===== src/rtl/glitch_burst_gen.sv =====
`default_nettype none
// ============================================================================
// Module   : glitch_burst_gen
// Purpose  : Armed, edge-triggered glitch burst generator. After an arm
//            request the block waits for a synchronised trigger edge, then
//            issues N pulses of W cycles separated by G low cycles, starting
//            cfg_delay cycles after the edge is detected.
// Revision : 1.0 - initial release
// ============================================================================
module glitch_burst_gen #(
    parameter int CNT_W       = 32,
    parameter int NPULSE_W    = 8,
    parameter int SYNC_STAGES = 2     // must be at least 2
) (
    input  logic                CLK,
    input  logic                RESETB,
    input  logic                trigger,
    input  logic                trig_edge,
    input  logic                arm,
    input  logic                abort,
    input  logic [CNT_W-1:0]    cfg_delay,
    input  logic [CNT_W-1:0]    cfg_width,
    input  logic [CNT_W-1:0]    cfg_gap,
    input  logic [NPULSE_W-1:0] cfg_count,
    output logic                glitch,
    output logic                armed,
    output logic                busy,
    output logic                done
);

    localparam logic [CNT_W-1:0]    C_CNT_ONE = CNT_W'(1);
    localparam logic [NPULSE_W-1:0] C_NP_ONE  = NPULSE_W'(1);

    typedef enum logic [2:0] {
        S_IDLE  = 3'd0,
        S_ARMED = 3'd1,
        S_DELAY = 3'd2,
        S_PULSE = 3'd3,
        S_GAP   = 3'd4,
        S_DONE  = 3'd5
    } state_t;

    state_t                 state_q, state_d;
    logic [SYNC_STAGES-1:0] sync_q,  sync_d;
    logic                   prev_q,  prev_d;
    logic                   edge_q,  edge_d;
    logic [CNT_W-1:0]       delay_q, delay_d;
    logic [CNT_W-1:0]       width_q, width_d;
    logic [CNT_W-1:0]       gap_q,   gap_d;
    logic [NPULSE_W-1:0]    count_q, count_d;
    logic [CNT_W-1:0]       cnt_q,   cnt_d;
    logic [NPULSE_W-1:0]    left_q,  left_d;
    logic                   glitch_q, glitch_d;
    logic                   w_level;
    logic                   w_detect;

    // Edge detect on the synchronised level against its previous value;
    // a level that is merely present (no transition) never fires.
    always_comb begin
        w_level  = sync_q[SYNC_STAGES-1];
        w_detect = edge_q ? (w_level & ~prev_q) : (~w_level & prev_q);
    end

    // Next-state, counter and config-latch logic; abort overrides everything.
    always_comb begin
        state_d  = state_q;
        sync_d   = {sync_q[SYNC_STAGES-2:0], trigger};
        prev_d   = sync_q[SYNC_STAGES-1];
        edge_d   = edge_q;
        delay_d  = delay_q;
        width_d  = width_q;
        gap_d    = gap_q;
        count_d  = count_q;
        cnt_d    = cnt_q;
        left_d   = left_q;

        case (state_q)
            S_IDLE: begin
                if (arm) begin
                    // Zero width/gap/count are stored as 1 so the burst
                    // logic never has to special-case them.
                    delay_d = cfg_delay;
                    width_d = (cfg_width == '0) ? C_CNT_ONE : cfg_width;
                    gap_d   = (cfg_gap   == '0) ? C_CNT_ONE : cfg_gap;
                    count_d = (cfg_count == '0) ? C_NP_ONE  : cfg_count;
                    edge_d  = trig_edge;
                    state_d = S_ARMED;
                end
            end
            S_ARMED: begin
                if (w_detect) begin
                    left_d = count_q;
                    if (delay_q == '0) begin
                        state_d = S_PULSE;
                        cnt_d   = width_q;
                    end else begin
                        state_d = S_DELAY;
                        cnt_d   = delay_q;
                    end
                end
            end
            S_DELAY: begin
                if (cnt_q <= C_CNT_ONE) begin
                    state_d = S_PULSE;
                    cnt_d   = width_q;
                end else begin
                    cnt_d = cnt_q - C_CNT_ONE;
                end
            end
            S_PULSE: begin
                if (cnt_q <= C_CNT_ONE) begin
                    left_d = left_q - C_NP_ONE;
                    if (left_q <= C_NP_ONE) begin
                        state_d = S_DONE;
                    end else begin
                        state_d = S_GAP;
                        cnt_d   = gap_q;
                    end
                end else begin
                    cnt_d = cnt_q - C_CNT_ONE;
                end
            end
            S_GAP: begin
                if (cnt_q <= C_CNT_ONE) begin
                    state_d = S_PULSE;
                    cnt_d   = width_q;
                end else begin
                    cnt_d = cnt_q - C_CNT_ONE;
                end
            end
            S_DONE:  state_d = S_IDLE;
            default: state_d = S_IDLE;
        endcase

        if (abort) begin
            state_d = S_IDLE;
            cnt_d   = '0;
            left_d  = '0;
        end

        glitch_d = (state_d == S_PULSE);
    end

    // State, synchroniser and datapath registers with asynchronous reset.
    always_ff @(posedge CLK or negedge RESETB) begin
        if (!RESETB) begin
            state_q  <= S_IDLE;
            sync_q   <= '0;
            prev_q   <= 1'b0;
            edge_q   <= 1'b0;
            delay_q  <= '0;
            width_q  <= '0;
            gap_q    <= '0;
            count_q  <= '0;
            cnt_q    <= '0;
            left_q   <= '0;
            glitch_q <= 1'b0;
        end else begin
            state_q  <= state_d;
            sync_q   <= sync_d;
            prev_q   <= prev_d;
            edge_q   <= edge_d;
            delay_q  <= delay_d;
            width_q  <= width_d;
            gap_q    <= gap_d;
            count_q  <= count_d;
            cnt_q    <= cnt_d;
            left_q   <= left_d;
            glitch_q <= glitch_d;
        end
    end

    assign glitch = glitch_q;
    assign armed  = (state_q == S_ARMED);
    assign busy   = (state_q == S_DELAY) || (state_q == S_PULSE) || (state_q == S_GAP);
    assign done   = (state_q == S_DONE);

endmodule
`default_nettype wire


===== config.mk =====
export PLATFORM = ihp-sg13g2
export DESIGN_NAME = glitch_burst_gen
export DESIGN_NICKNAME = d
export VERILOG_FILES = /design/src/rtl/glitch_burst_gen.sv
export SDC_FILE = /design/constraint.sdc
export NUM_CORES = 1
export LEC_CHECK = 0
export BUFFER_PORTS_ARGS = -buffer_cell sg13g2_buf_4
export CORE_UTILIZATION = 39
export CTS_BUF_LIST = sg13g2_buf_4
export DETAILED_ROUTE_END_ITERATION = 16
export GPL_TIMING_DRIVEN = 0
export HOLD_SLACK_MARGIN = 0.03
export SLEW_MARGIN = 30
export SYNTH_ARGS = -nofsm -noshare
export SYNTH_HDL_FRONTEND = slang
export SYNTH_SLANG_ARGS = --single-unit

===== constraint.sdc =====
create_clock -name CLK -period 3.8 [get_ports CLK]
set_input_delay 0 -clock CLK [delete_from_list [all_inputs] [get_ports CLK]]
set_output_delay 0 -clock CLK [all_outputs]
set_load 0.005 [all_outputs]

# Word level (Yosys, flattened, before mapping)
# Index checks and enable logic that the tools add are counted.
# word_totals
wordCells,64
in_bits,110
register_bits,152
out_inout_bits,4
# classes
add_sub_neg,2
bitwise_logic,4
n_reduce_logical,13
muxes,23
n_lt_le_gt_ge,2
n_eq_ne,9
# ops
operator,count
$mux W32,8
$logic_not A32 Y1,3
$pmux W32 S3,1
$le A32 B1 Y1 const B,1
$mux W8,4
$sub A32 B1 Y32 const B,1
$pmux W8 S2,1
$mux W3,5
$pmux W3 S4,1
$eq A3 B2 Y1 const B,3
$le A8 B1 Y1 const B,1
$logic_not A8 Y1,1
$sub A8 B1 Y8 const B,1
$eq A3 B3 Y1 const B,2
$reduce_and A3 Y1,2
$ne A4 B4 Y1 const B,1
$reduce_bool A4 Y1,1
$eq A3 B1 Y1 const B,1
$logic_not A3 Y1,1
$mux W1,3
$ne A3 B2 Y1 const B,1
$ne A3 B3 Y1 const B,1
$reduce_bool A3 Y1,1
$and A1 B1 Y1,2
other kinds (4),6

# Depth between registers and ports, before layout
# Gate-level depths: netlist (run 1).
# depth
depth_word,7
ltp_mapped,11
ltp_nobuf,8

# Least setup slack after synthesis (run 1)
# Ideal clock, no wire load.
# synth_path
path_kind,register -> register
startpoint,register cnt_q[0]
endpoint,register cnt_q[27]
path_stages_with_launch,11
synth_period_minus_slack_ps,1479
required_time_ps,3681
n_path_buf,3
setup_time_ps,119
slack_ps,2321
arrival_ps,1360
cell_sequence,dfrbpq_1 -> buf_8 -> nor4_2 -> nand4_1 -> buf_4 -> or2_1 -> buf_4 -> nor3_2 -> nor2b_2 -> o21ai_1 -> a21o_1
# synth_between
elab_chain_cells,4
word_cells_on_any_way,8
classes_between,add/sub (1); order compare (1); eq/ne (1); mux (4); reduce/logical (1)
# synth_rtl
element,line_no,text
"start, declared",51,"logic [CNT_W-1:0] cnt_q, cnt_d;"
"start signal, assigned",167,cnt_q <= cnt_d;
$sub A32 B1 Y32 or $le A32 B1 Y1 (tied branches),--,
$mux W32 (on tied branches),"111, 103, 124",
$pmux W32 S3,77,case (state_q)
$mux W32,135,if (abort) begin
# Several ways; a longest one is shown, not always the timed one.
# A chain may end at the register's enable or synchronous reset.

# Final worst setup path (run 1)
# layout_path
startpoint,register state_q[1]
endpoint,output port armed
# layout_between
elab_chain_cells,1
# layout_rtl
element,line_no,text
"start, declared",43,"state_t state_q, state_d;"
"start signal, assigned",159,state_q <= state_d;
$eq A3 B1 Y1,174,assign armed = (state_q == S_ARMED);
"end, declared",26,"output logic armed,"
# No other way between the ends.

==> impl_metrics.py, run 1 <==
metrics = {
    "outcome": {
        "outcome": "finished, violations left",
        "violations": "max-fanout violations",
    },
    "critical_path": {
        "timing.critical_path.cells": "buf_2 > buf_1 > inv_1 > nand2_1 > inv_1 > buf_1 > buf_2 > buf_1 > buf_2 > buf_1 > buf_4",
        "crit_type": "flop to output port",
        "r2r-start": "state_q[1]",
        "crit_start": "state_q[1]",
        "critPathMaxFanout": 8,
        "cpMaxStageDelayCell": "nand2_1",
        "crit_path_start_kind": "flop",
        "cp.required_ns": 3.80,
        "cpMostUsedCell": "buf_1",
        "cp.arrival_ns": 2.47,
        "critPathCaptureType": "output port",
        "max_stage_delay_ns": 0.27,
    },
    "sta": {
        "drv_slew": 0,
        "rsz0062_at_grt": "false",
        "finalSetupViolCount": 0,
        "post-route-period-util_pct": 65.1,
        "setup_slack_ns": 1.33,
        "min_period_ns": 2.47,
        "clock-skew-final_ns": 0.0145,
        "tns_ns": 0,
        "tightest_slew_ns": 0.475,
        "hold_violations": 0,
        "fmax_mhz": 404,
        "slew_headroom_pct": 81.0,
        "drv_fanout": 1,
    },
    "cells_and_area": {
        "nets": 1200,
        "final_cell_mix": "buf_4, dfrbpq_1, dlygate4sd3_1, mux2_1, buf_1",
        "syn_to_final_growth_pct": 32.5,
        "layout_commonest_cell": "buf_4",
        "num-fill-cells": 1936,
        "n_antenna_cell": 0,
        "drive_gt1_share_pct": 19.0,
        "register_area_um2": 7450,
        "multi_input_area_um2": 6090,
    },
    "hold_path": {
        "hold_path.startpoint": "arm",
        "holdCritPathClass": "input pin to flop",
    },
    "floorplan": {
        "fp-row-count": 50,
        "die_y_um": 226,
        "ioPinCount": 114,
        "core_area_um2": 36000,
        "die_w_um": 226,
        "start_util_pct": 39.5,
        "taps": 0,
        "die-area_um2": 51100,
    },
    "yosys": {
        "netlist_instances": 753,
        "synthesis.nets": 863,
        "avgSynthCellArea_um2": 18.9,
        "syn_area_um2": 14200,
        "yosys_warnings": 1,
        "yosysUniqueCellTypes": 32,
        "synth.yosys.seq_area_share_pct": 52.4,
        "synth_seq_cells": 152,
    },
    "grt": {
        "grt_max_degree": 17,
        "grt_overflow_total": 0,
        "grt_first_pass_wirelength_um": 59000,
        "groute.usage.overall_pct": 10.4,
        "grt_pass1_vias": 7790,
        "antenna_found_initial": 0,
    },
    "clock_network": {
        "tritoncts": "built",
        "clk_latency_ns": 0.40,
        "cts_resized": 0,
        "post-cts-setup-buffers": 0,
        "clock-sinks": 152,
        "htreeDepth": 5,
        "clkTransAtPathRegs_ns": 0.04,
        "cts_root_buf": "buf_4",
        "clockBufferDepth": 3,
        "cts_buffers": 49,
    },
    "drt": {
        "drtAntennaViolNets": 0,
        "vias": 7557,
        "drt_iter0_markers": 659,
        "wl_per_cell_um": 36.6,
        "wirelength_um": 40100,
        "drc_errors": 0,
        "dr.pass1.iters": 4,
        "drt-vias-per-instance": 6.90,
    },
    "power_and_ir_drop": {
        "leakagePower_nw": 1220,
        "fin_total_pwr_mw": 7.78,
        "p_per_area_nw_per_um2": 413,
        "ir_worst_vdd_mv": 5.92,
    },
    "placed_design": {
        "gp_routability_congestion": 0.554,
        "dp_hpwl_um": 29700,
        "dp_slack_ns": 1.48,
        "port_buffers": 113,
    },
    "job": {
        "cap_violations": 0,
    },
}
layer usage:
layer   vias up  wire length (um)  track usage (%)
Metal5        -                61                0
Metal2     3605             19300             25.4
Metal3      370             17700             16.1
Metal1     3571                 -                -
Metal4       11              3030             1.12
layout make-up:
cell class,count,area share (%)
buffer,59,3.05
clock buffer,49,3.78
clock inverter,8,0.231
inverter,19,0.549
multi-input combinational,523,32.3
sequential,152,39.5
timing repair buffer,286,20.5
sequential cells by signal (all words and copies together), names as in the netlist:
name	count
gap_q	32
cnt_q	32
edge_q	1
state_q	3
sync_q	2
left_q	8
count_q	8
prev_q	1
width_q	32
glitch	1
delay_q	32
Yosys cell counts:
cell	instances	area [um^2]
nand2b_1	9	81.6
nor2b_1	17	154
o21ai_1	82	744
nand3_1	18	163
mux2_1	103	1870
buf_2	19	172
a221oi_1	23	334
or2_1	5	45.4
buf_4	11	160
nand3b_1	2	25.4
and2_1	14	127
nor2b_2	1	12.7
nor3_2	3	49.0
a21o_1	19	241
a22oi_1	24	260
nand4_1	8	87.1
and3_1	3	38.1
dfrbpq_1	152	7450
nor4_1	30	327
nor3_1	23	209
nor2_1	31	225
buf_8	2	47.2
a21oi_1	46	417
xor2_1	2	29.0
buf_1	27	196
or3_1	1	12.7
nand2_1	38	276
nor2_2	1	10.9
nor4_2	9	196
inv_1	19	103
or4_1	6	87.1
xnor2_1	5	72.6
power breakdown:
group	internal (mW)	switching [mW]
Combinational	1.48	1.91
Sequential	3.12	0.373
Clock	0.477	0.421
Total	5.08	2.70
worst max-delay path, delay by kind of cell, from the launching register on:
family	cells	cell delay (ns)
buffers and inverters	10	1.64
DFF	1	0.17
and+or+nand+nor	1	0.27
final timing paths:
kind	slack [ns]	end	depth (start not counted)
setup reg to reg	1.35	cnt_q[31]	12
min in group asynchronous	0.19	width_q[18]	3
hold / removal	0.07	count_q[1]	5
hold reg to reg	0.20	sync_q[1]	0
max in group asynchronous	3.25	cnt_q[15]	4
setup / recovery	1.33	armed	11
metrics by stage:
| step | util, % | instance area [um^2] | hold WS, ns | cells |
|---|---|---|---|---|
| after detailed placement | 45.4 | 16300 | 0.0918 | 932 |
| after floorplan | - | 14200 | 0.0322 | 753 |
| after global placement | 44.0 | 15900 | 0.0918 | 866 |
| after CTS | 52.3 | 18800 | 0.0447 | 1096 |
| after global routing | 52.3 | 18800 | 0.0334 | 1096 |
| final | 52.3 | 18800 | 0.0729 | 1096 |
repair_timing:
| item | CTS | global route |
|---|---|---|
| endpoints found under the setup margin | 0 | 0 |
| hold buffers | 107 | 0 |
| endpoints found under the hold margin | 113 | 0 |
cell families after synthesis:
group                     Yosys count  share of synthesized area [%]
AOI/OAI and AO/OA                 194                           14.0
xor gates and xnor gates            7                          0.715
buffers and inverters              78                           4.77
DFF                               152                           52.4
muxes                             103                           13.1
and+or+nand+nor                   219                           15.0
Power figures use the tool's default switching activity.
==> inputs of run 2 (changes only) <==
--- a/config.mk
+++ b/config.mk
@@ -5,6 +5,7 @@
 export SDC_FILE = /design/constraint.sdc
 export NUM_CORES = 1
 export LEC_CHECK = 0
+export ABC_AREA = 1
 export BUFFER_PORTS_ARGS = -buffer_cell sg13g2_buf_4
 export CORE_UTILIZATION = 39
 export CTS_BUF_LIST = sg13g2_buf_4
==> constraint.sdc (replaced) <==
create_clock -name CLK -period 2.2 [get_ports CLK]
set_input_delay 0 -clock CLK [delete_from_list [all_inputs] [get_ports CLK]]
set_output_delay 0 -clock CLK [all_outputs]
set_load 0.005 [all_outputs]
==> impl_metrics.py, run 2 <==
metrics = {
    "sta": {
        "drv_fanout": 1,
        "fmax_mhz": 494,
        "post-route-period-util_pct": 92.0,
        "finalSetupViolCount": 0,
        "setup_slack_ns": 0.175,
        "drv_slew": 0,
        "min_period_ns": 2.02,
        "tightest_slew_ns": 0.372,
        "slew_headroom_pct": 85.2,
        "rsz0062_at_grt": "false",
        "hold_violations": 0,
        "tns_ns": 0,
        "clock-skew-final_ns": 0.0157,
    },
    "critical_path": {
        "max_stage_delay_ns": 0.20,
        "crit_family": "buffers and inverters",
        "r2r-start": "state_q[0]",
        "cp.arrival_ns": 2.29,
        "critPathCaptureType": "flop",
        "timing.critical_path.cells": "inv_2 > nor2_2 > inv_2 > nor2_1 > buf_2 > inv_4 > nor2_1 > inv_2 > buf_2 > nor2_1 > a21oi_1 > nand2_2 > inv_2 > buf_2 > buf_2 > buf_1 > o21ai_1",
        "ff2ff_path_depth": 17,
        "cp.required_ns": 2.47,
        "crit_type": "flop to flop",
        "r2r_slack_ns": 0.18,
        "crit_buf_inv": 10,
        "cpMaxStageDelayCell": "dfrbpq_1",
        "r2r-end": "cnt_q[7]",
        "critPathMaxFanout": 8,
        "crit_path_start_kind": "flop",
    },
    "hold_path": {
        "min_path_cells": 2,
        "whs_endpoint": "sync_q[0]",
        "hold_path.startpoint": "trigger",
        "holdCritPathClass": "input pin to flop",
    },
    "floorplan": {
        "start_util_pct": 39.4,
        "die-area_um2": 50800,
        "ioPinCount": 114,
        "die_y_um": 225,
        "fp-row-count": 50,
        "die_w_um": 225,
        "taps": 0,
        "core_area_um2": 35900,
    },
    "clock_network": {
        "clk_latency_ns": 0.41,
        "tritoncts": "built",
        "htreeDepth": 5,
        "clock-sinks": 152,
        "clkTransAtPathRegs_ns": 0.04,
        "clockBufferDepth": 3,
        "cts_root_buf": "buf_4",
        "cts_buffers": 49,
    },
    "yosys": {
        "synth_top_area_cell": "dfrbpq_1",
        "synth_seq_cells": 152,
        "yosysUniqueCellTypes": 28,
        "avgSynthCellArea_um2": 16.3,
        "netlist_instances": 867,
        "synth_top_area_share_pct": 52.6,
        "synth.area.top_cells": "dfrbpq_1, mux2_1, nand2_1",
        "yosys_warnings": 1,
        "synthesis.nets": 977,
        "yosysMostFrequentCell": "nand2_1",
        "synthTopCellsByCount": "nand2_1, dfrbpq_1, o21ai_1",
        "synth.yosys.seq_area_share_pct": 52.6,
        "ys.flop_type": "dfrbpq_1",
        "syn_area_um2": 14100,
    },
    "cells_and_area": {
        "design_area_um2": 18800,
        "layout_commonest_cell": "nand2_1",
        "drive_gt1_share_pct": 17.1,
        "nets": 1314,
        "syn_to_final_growth_pct": 32.9,
        "final_cells": 1210,
        "n_antenna_cell": 0,
        "final_cell_mix": "nand2_1, buf_4, dfrbpq_1, dlygate4sd3_1, inv_1",
        "final_util_pct": 52.3,
        "num-fill-cells": 1973,
    },
    "power_and_ir_drop": {
        "power_frac_seq_pct": 60.4,
        "leakagePower_nw": 1220,
        "p_int_mw": 5.93,
        "clock_power_share_pct": 20.3,
        "p_per_area_nw_per_um2": 408,
        "p_sw_share_pct": 22.6,
        "combPwrFrac_pct": 19.3,
        "power.net_switching_mw": 1.74,
        "ir_worst_vdd_mv": 14.9,
    },
    "placed_design": {
        "port_buffers": 112,
        "placedCellCount": 1041,
        "place_area_um2": 16200,
        "dp_hpwl_um": 28300,
        "dp_slack_ns": 0.0213,
        "gp_routability_congestion": 0.511,
    },
    "drt": {
        "vias": 7480,
        "wl_metal4_um": 1530,
        "drtAntennaViolNets": 0,
        "dr_wl_metal3_um": 15600,
        "wl_metal2_um": 19400,
        "dr.pass1.iters": 5,
        "drt-vias-per-instance": 6.18,
        "drt_iter0_markers": 425,
        "drc_errors": 0,
        "wirelength_um": 36500,
        "wl_per_cell_um": 30.2,
    },
    "grt": {
        "grt_overflow_total": 0,
        "grt_first_pass_wirelength_um": 54800,
        "antenna_found_initial": 0,
        "grt_pass1_vias": 7665,
        "groute.usage.overall_pct": 9.60,
        "grt_max_degree": 17,
    },
    "outcome": {
        "violations": "max-fanout violations",
        "outcome": "finished, violations left",
    },
    "job": {
        "cap_violations": 0,
    },
}
==> run 2: power groups by stage <==
stage | Clock (mW) | Combinational [mW] | Sequential, mW
2_1_floorplan | 0 | 0.899 | 4.56
5_1_grt | 1.67 | 1.62 | 4.68
3_3_place_gp | 0 | 1.25 | 4.67
6_report | 1.56 | 1.48 | 4.63
4_1_cts | 1.54 | 1.45 | 4.64
3_5_place_dp | 0 | 1.32 | 4.67
==> run 2: logic make-up after synthesis <==
family / count (synthesis) / synth area share [%]
buf+inv: 121 / 5.63
compound gates: 153 / 10.1
mux: 76 / 9.75
simple gates: 352 / 20.6
xor+xnor: 13 / 1.33
flops: 152 / 52.6
==> run 2: cell type report <==
class / instances / area [um^2] / area share (%)
Clock inverter: 8 / 43.5 / 0.232
Inverter: 84 / 470 / 2.50
Sequential cell: 152 / 7450 / 39.6
Clock buffer: 49 / 711 / 3.78
Multi-Input combinational cell: 594 / 5910 / 31.4
Timing Repair Buffer: 286 / 3900 / 20.8
Buffer: 37 / 327 / 1.74
==> run 2: worst max path at each step <==
stage                           from         to  slack [ns]  cells past startpoint
after floorplan             cnt_q[1]  cnt_q[30]        0.83                     12
after global placement     cnt_q[26]  cnt_q[30]        0.27                     11
after detailed placement   cnt_q[26]  cnt_q[30]        0.02                     13
after CTS                  cnt_q[26]  cnt_q[30]      0.0001                     13
after global routing       cnt_q[28]  cnt_q[30]        0.02                     17
final                     state_q[0]   cnt_q[7]        0.18                     17
==> run 2: metrics by stage <==
stage / total power [mW] / hold WS [ns]
finish: 7.67 / 0.0791
global route: 7.97 / 0.0354
CTS: 7.63 / 0.0482
detailed placement: 5.99 / 0.0926
global placement: 5.92 / 0.0926
floorplan: 5.46 / 0.0322
==> run 2: routing by layer <==
| layer | global-route usage (%) | share of wire (%) | up-vias |
|---|---|---|---|
| Metal1 | - | - | 3717 |
| Metal5 | 0 | 0 | - |
| Metal2 | 24.8 | 53 | 3536 |
| Metal4 | 0.146 | 4.2 | 0 |
| Metal3 | 14.5 | 43 | 227 |
==> run 2: repair_timing <==
action,in CTS,in global routing
hold buffers,110,0
endpoints found under the setup margin,0,21
hold endpoints to repair,113,0
setup buffers,0,2
resized for setup,0,9
==> inputs of run 3 (changes only) <==
--- a/config.mk
+++ b/config.mk
@@ -7,11 +7,14 @@
 export LEC_CHECK = 0
 export ABC_AREA = 1
 export BUFFER_PORTS_ARGS = -buffer_cell sg13g2_buf_4
+export CELL_PAD_IN_SITES_DETAIL_PLACEMENT = 0
+export CELL_PAD_IN_SITES_GLOBAL_PLACEMENT = 1
 export CORE_UTILIZATION = 39
 export CTS_BUF_LIST = sg13g2_buf_4
 export DETAILED_ROUTE_END_ITERATION = 16
 export GPL_TIMING_DRIVEN = 0
 export HOLD_SLACK_MARGIN = 0.03
+export PLACE_DENSITY_LB_ADDON = 0.1
 export SLEW_MARGIN = 30
 export SYNTH_ARGS = -nofsm -noshare
 export SYNTH_HDL_FRONTEND = slang
==> impl_metrics.py, run 3 (same netlist as run 2, synthesis figures left out) <==
metrics = {
    "grt": {
        "antenna_found_initial": 0,
        "grt_first_pass_wirelength_um": 57400,
        "grt_overflow_total": 0,
        "groute.usage.overall_pct": 10.3,
        "grt_pass1_vias": 7649,
        "grt_max_degree": 17,
    },
    "clock_network": {
        "tritoncts": "built",
        "htreeDepth": 5,
        "clk_latency_ns": 0.39,
        "clockBufferDepth": 3,
        "clock-sinks": 152,
        "clkTransAtPathRegs_ns": 0.04,
        "cts_root_buf": "buf_4",
        "cts_buffers": 49,
    },
    "drt": {
        "drt_iter0_markers": 357,
        "vias": 7206,
        "wl_per_cell_um": 32.6,
        "wl_metal2_um": 20700,
        "wl_metal4_um": 848,
        "wirelength_um": 39600,
        "drtAntennaViolNets": 0,
        "dr_wl_metal3_um": 18000,
        "drt-vias-per-instance": 5.92,
        "drc_errors": 0,
        "dr.pass1.iters": 4,
    },
    "sta": {
        "min_period_ns": 2.05,
        "holdWs_ns": 0.0886,
        "finalSetupViolCount": 0,
        "post-route-period-util_pct": 93.2,
        "clock-skew-final_ns": 0.00782,
        "drv_fanout": 1,
        "rsz0062_at_grt": "true",
        "drv_slew": 0,
        "tns_ns": 0,
        "tightest_slew_ns": 0.572,
        "fmax_mhz": 488,
        "slew_headroom_pct": 77.2,
        "hold_violations": 0,
    },
    "critical_path": {
        "critPathCaptureType": "flop",
        "crit_path_start_kind": "flop",
        "crit_family": "simple AND/OR/NAND/NOR gates",
        "cp.required_ns": 2.47,
        "max_stage_delay_ns": 0.20,
        "crit_buf_inv": 5,
        "critPathMaxFanout": 8,
        "cpMaxStageDelayCell": "dfrbpq_1",
        "cpMostUsedCell": "buf_2",
        "timing.critical_path.cells": "nor2_1 > nand3_1 > nor2_1 > nand4_1 > nor2_2 > buf_2 > buf_1 > nand2_1 > inv_1 > buf_2 > buf_2 > a22oi_1 > nand3_1 > nand2_1 > o21ai_1",
        "cp.arrival_ns": 2.32,
        "crit_type": "flop to flop",
    },
    "cells_and_area": {
        "layout_commonest_cell": "nand2_1",
        "n_antenna_cell": 0,
        "nets": 1321,
        "design_area_um2": 18900,
        "drive_gt1_share_pct": 17.1,
        "syn_to_final_growth_pct": 33.4,
        "final_util_pct": 52.6,
        "final_cell_mix": "nand2_1, buf_4, dfrbpq_1, dlygate4sd3_1, buf_1",
    },
    "power_and_ir_drop": {
        "p_sw_share_pct": 22.9,
        "fin_total_pwr_mw": 7.71,
        "leakagePower_nw": 1200,
        "combPwrFrac_pct": 19.7,
        "ir_worst_vdd_mv": 25.1,
        "clock_power_share_pct": 20.3,
        "p_int_mw": 5.94,
        "p_per_area_nw_per_um2": 408,
        "power.net_switching_mw": 1.77,
        "power_frac_seq_pct": 60.0,
    },
    "hold_path": {
        "holdCritPathClass": "input pin to asynchronous set/reset pin",
    },
    "floorplan": {
        "fp-row-count": 50,
        "core_area_um2": 35900,
        "die_y_um": 225,
        "ioPinCount": 114,
        "taps": 0,
        "start_util_pct": 39.4,
        "die_w_um": 225,
        "die-area_um2": 50800,
    },
    "placed_design": {
        "port_buffers": 112,
        "dp_hpwl_um": 30900,
        "place_area_um2": 16200,
        "gp_routability_congestion": 0.533,
    },
    "job": {
        "cap_violations": 0,
    },
    "outcome": {
        "outcome": "finished, violations left",
        "violations": "max-fanout violations",
    },
}
-- run 3: changes by cell type in the layout (fill, tap and decap cells not counted) --
cell           previous run  this run
buf_1                    78        88
buf_2                    17        12
buf_4                   167       170
nor2_1                   52        50
nor2_2                    8        10
dlygate4sd3_1           110       109
nor4_1                   24        23
nor4_2                    2         3
-- run 3: metal layers --
| metal | vias to the layer above | global-route usage [%] | share of wire (%) |
|---|---|---|---|
| Metal4 | 2 | 0.353 | 2.1 |
| Metal2 | 3355 | 24.6 | 52 |
| Metal1 | 3731 | - | - |
| Metal5 | - | 0 | 0.11 |
| Metal3 | 118 | 17.0 | 45 |
-- run 3: repair_timing --
| action | in CTS | in global routing |
|---|---|---|
| setup endpoints to repair | 9 | 22 |
| pin swaps | 1 | 3 |
| hold buffers | 108 | 1 |
| setup buffers | 0 | 7 |
| hold endpoints to repair | 113 | 1 |
| gates resized for setup | 3 | 10 |
-- run 3: worst reg2reg max path, stage by stage, from the launching register on --
cell,delay [ns]
dfrbpq_1,0.20
nor2_1,0.11
nand3_1,0.13
nor2_1,0.09
nand4_1,0.11
nor2_2,0.13
buf_2,0.12
buf_1,0.19
nand2_1,0.12
inv_1,0.15
buf_2,0.16
buf_2,0.15
a22oi_1,0.12
nand3_1,0.06
nand2_1,0.06
o21ai_1,0.04
-- run 3: worst paths after layout --
path,slack (ns),endpoint,depth (start not counted),from
worst max-delay path,0.15,cnt_q[7],15,cnt_q[14]
worst min-delay path,0.09,delay_q[9],3,RESETB
worst max register to register,0.15,cnt_q[7],15,cnt_q[14]
worst min register to register,0.20,sync_q[1],0,sync_q[0]
max in group asynchronous,1.41,cnt_q[19],5,RESETB
min in group CLK,0.17,gap_q[9],4,cfg_gap[9]
-- run 3: area by class of cell --
class | count | area [um^2]
plain buffers | 37 | 332
clock buffers | 49 | 711
clock inverters | 8 | 43.5
fillers | 2005 | 17000
inverters | 84 | 470
multi-input cells | 594 | 5920
flip-flops and latches | 152 | 7450
repair buffers | 293 | 3950
-- run 3: through the flow --
stage / setup slack (ns) / std cells
floorplan: 0.830 / 867
global placement: 0.235 / 979
detailed placement: -0.124 / 1044
CTS: 0.0189 / 1209
global route: -0.0101 / 1217
finish: 0.150 / 1217
-- run 3: power by group through the flow --
stage	combinational (mW)	sequential, mW	clock [mW]
after floorplan	0.899	4.56	0
after global placement	1.31	4.66	0
after detailed placement	1.36	4.66	0
after CTS	1.50	4.62	1.56
after global routing	1.67	4.67	1.69
final	1.52	4.62	1.56
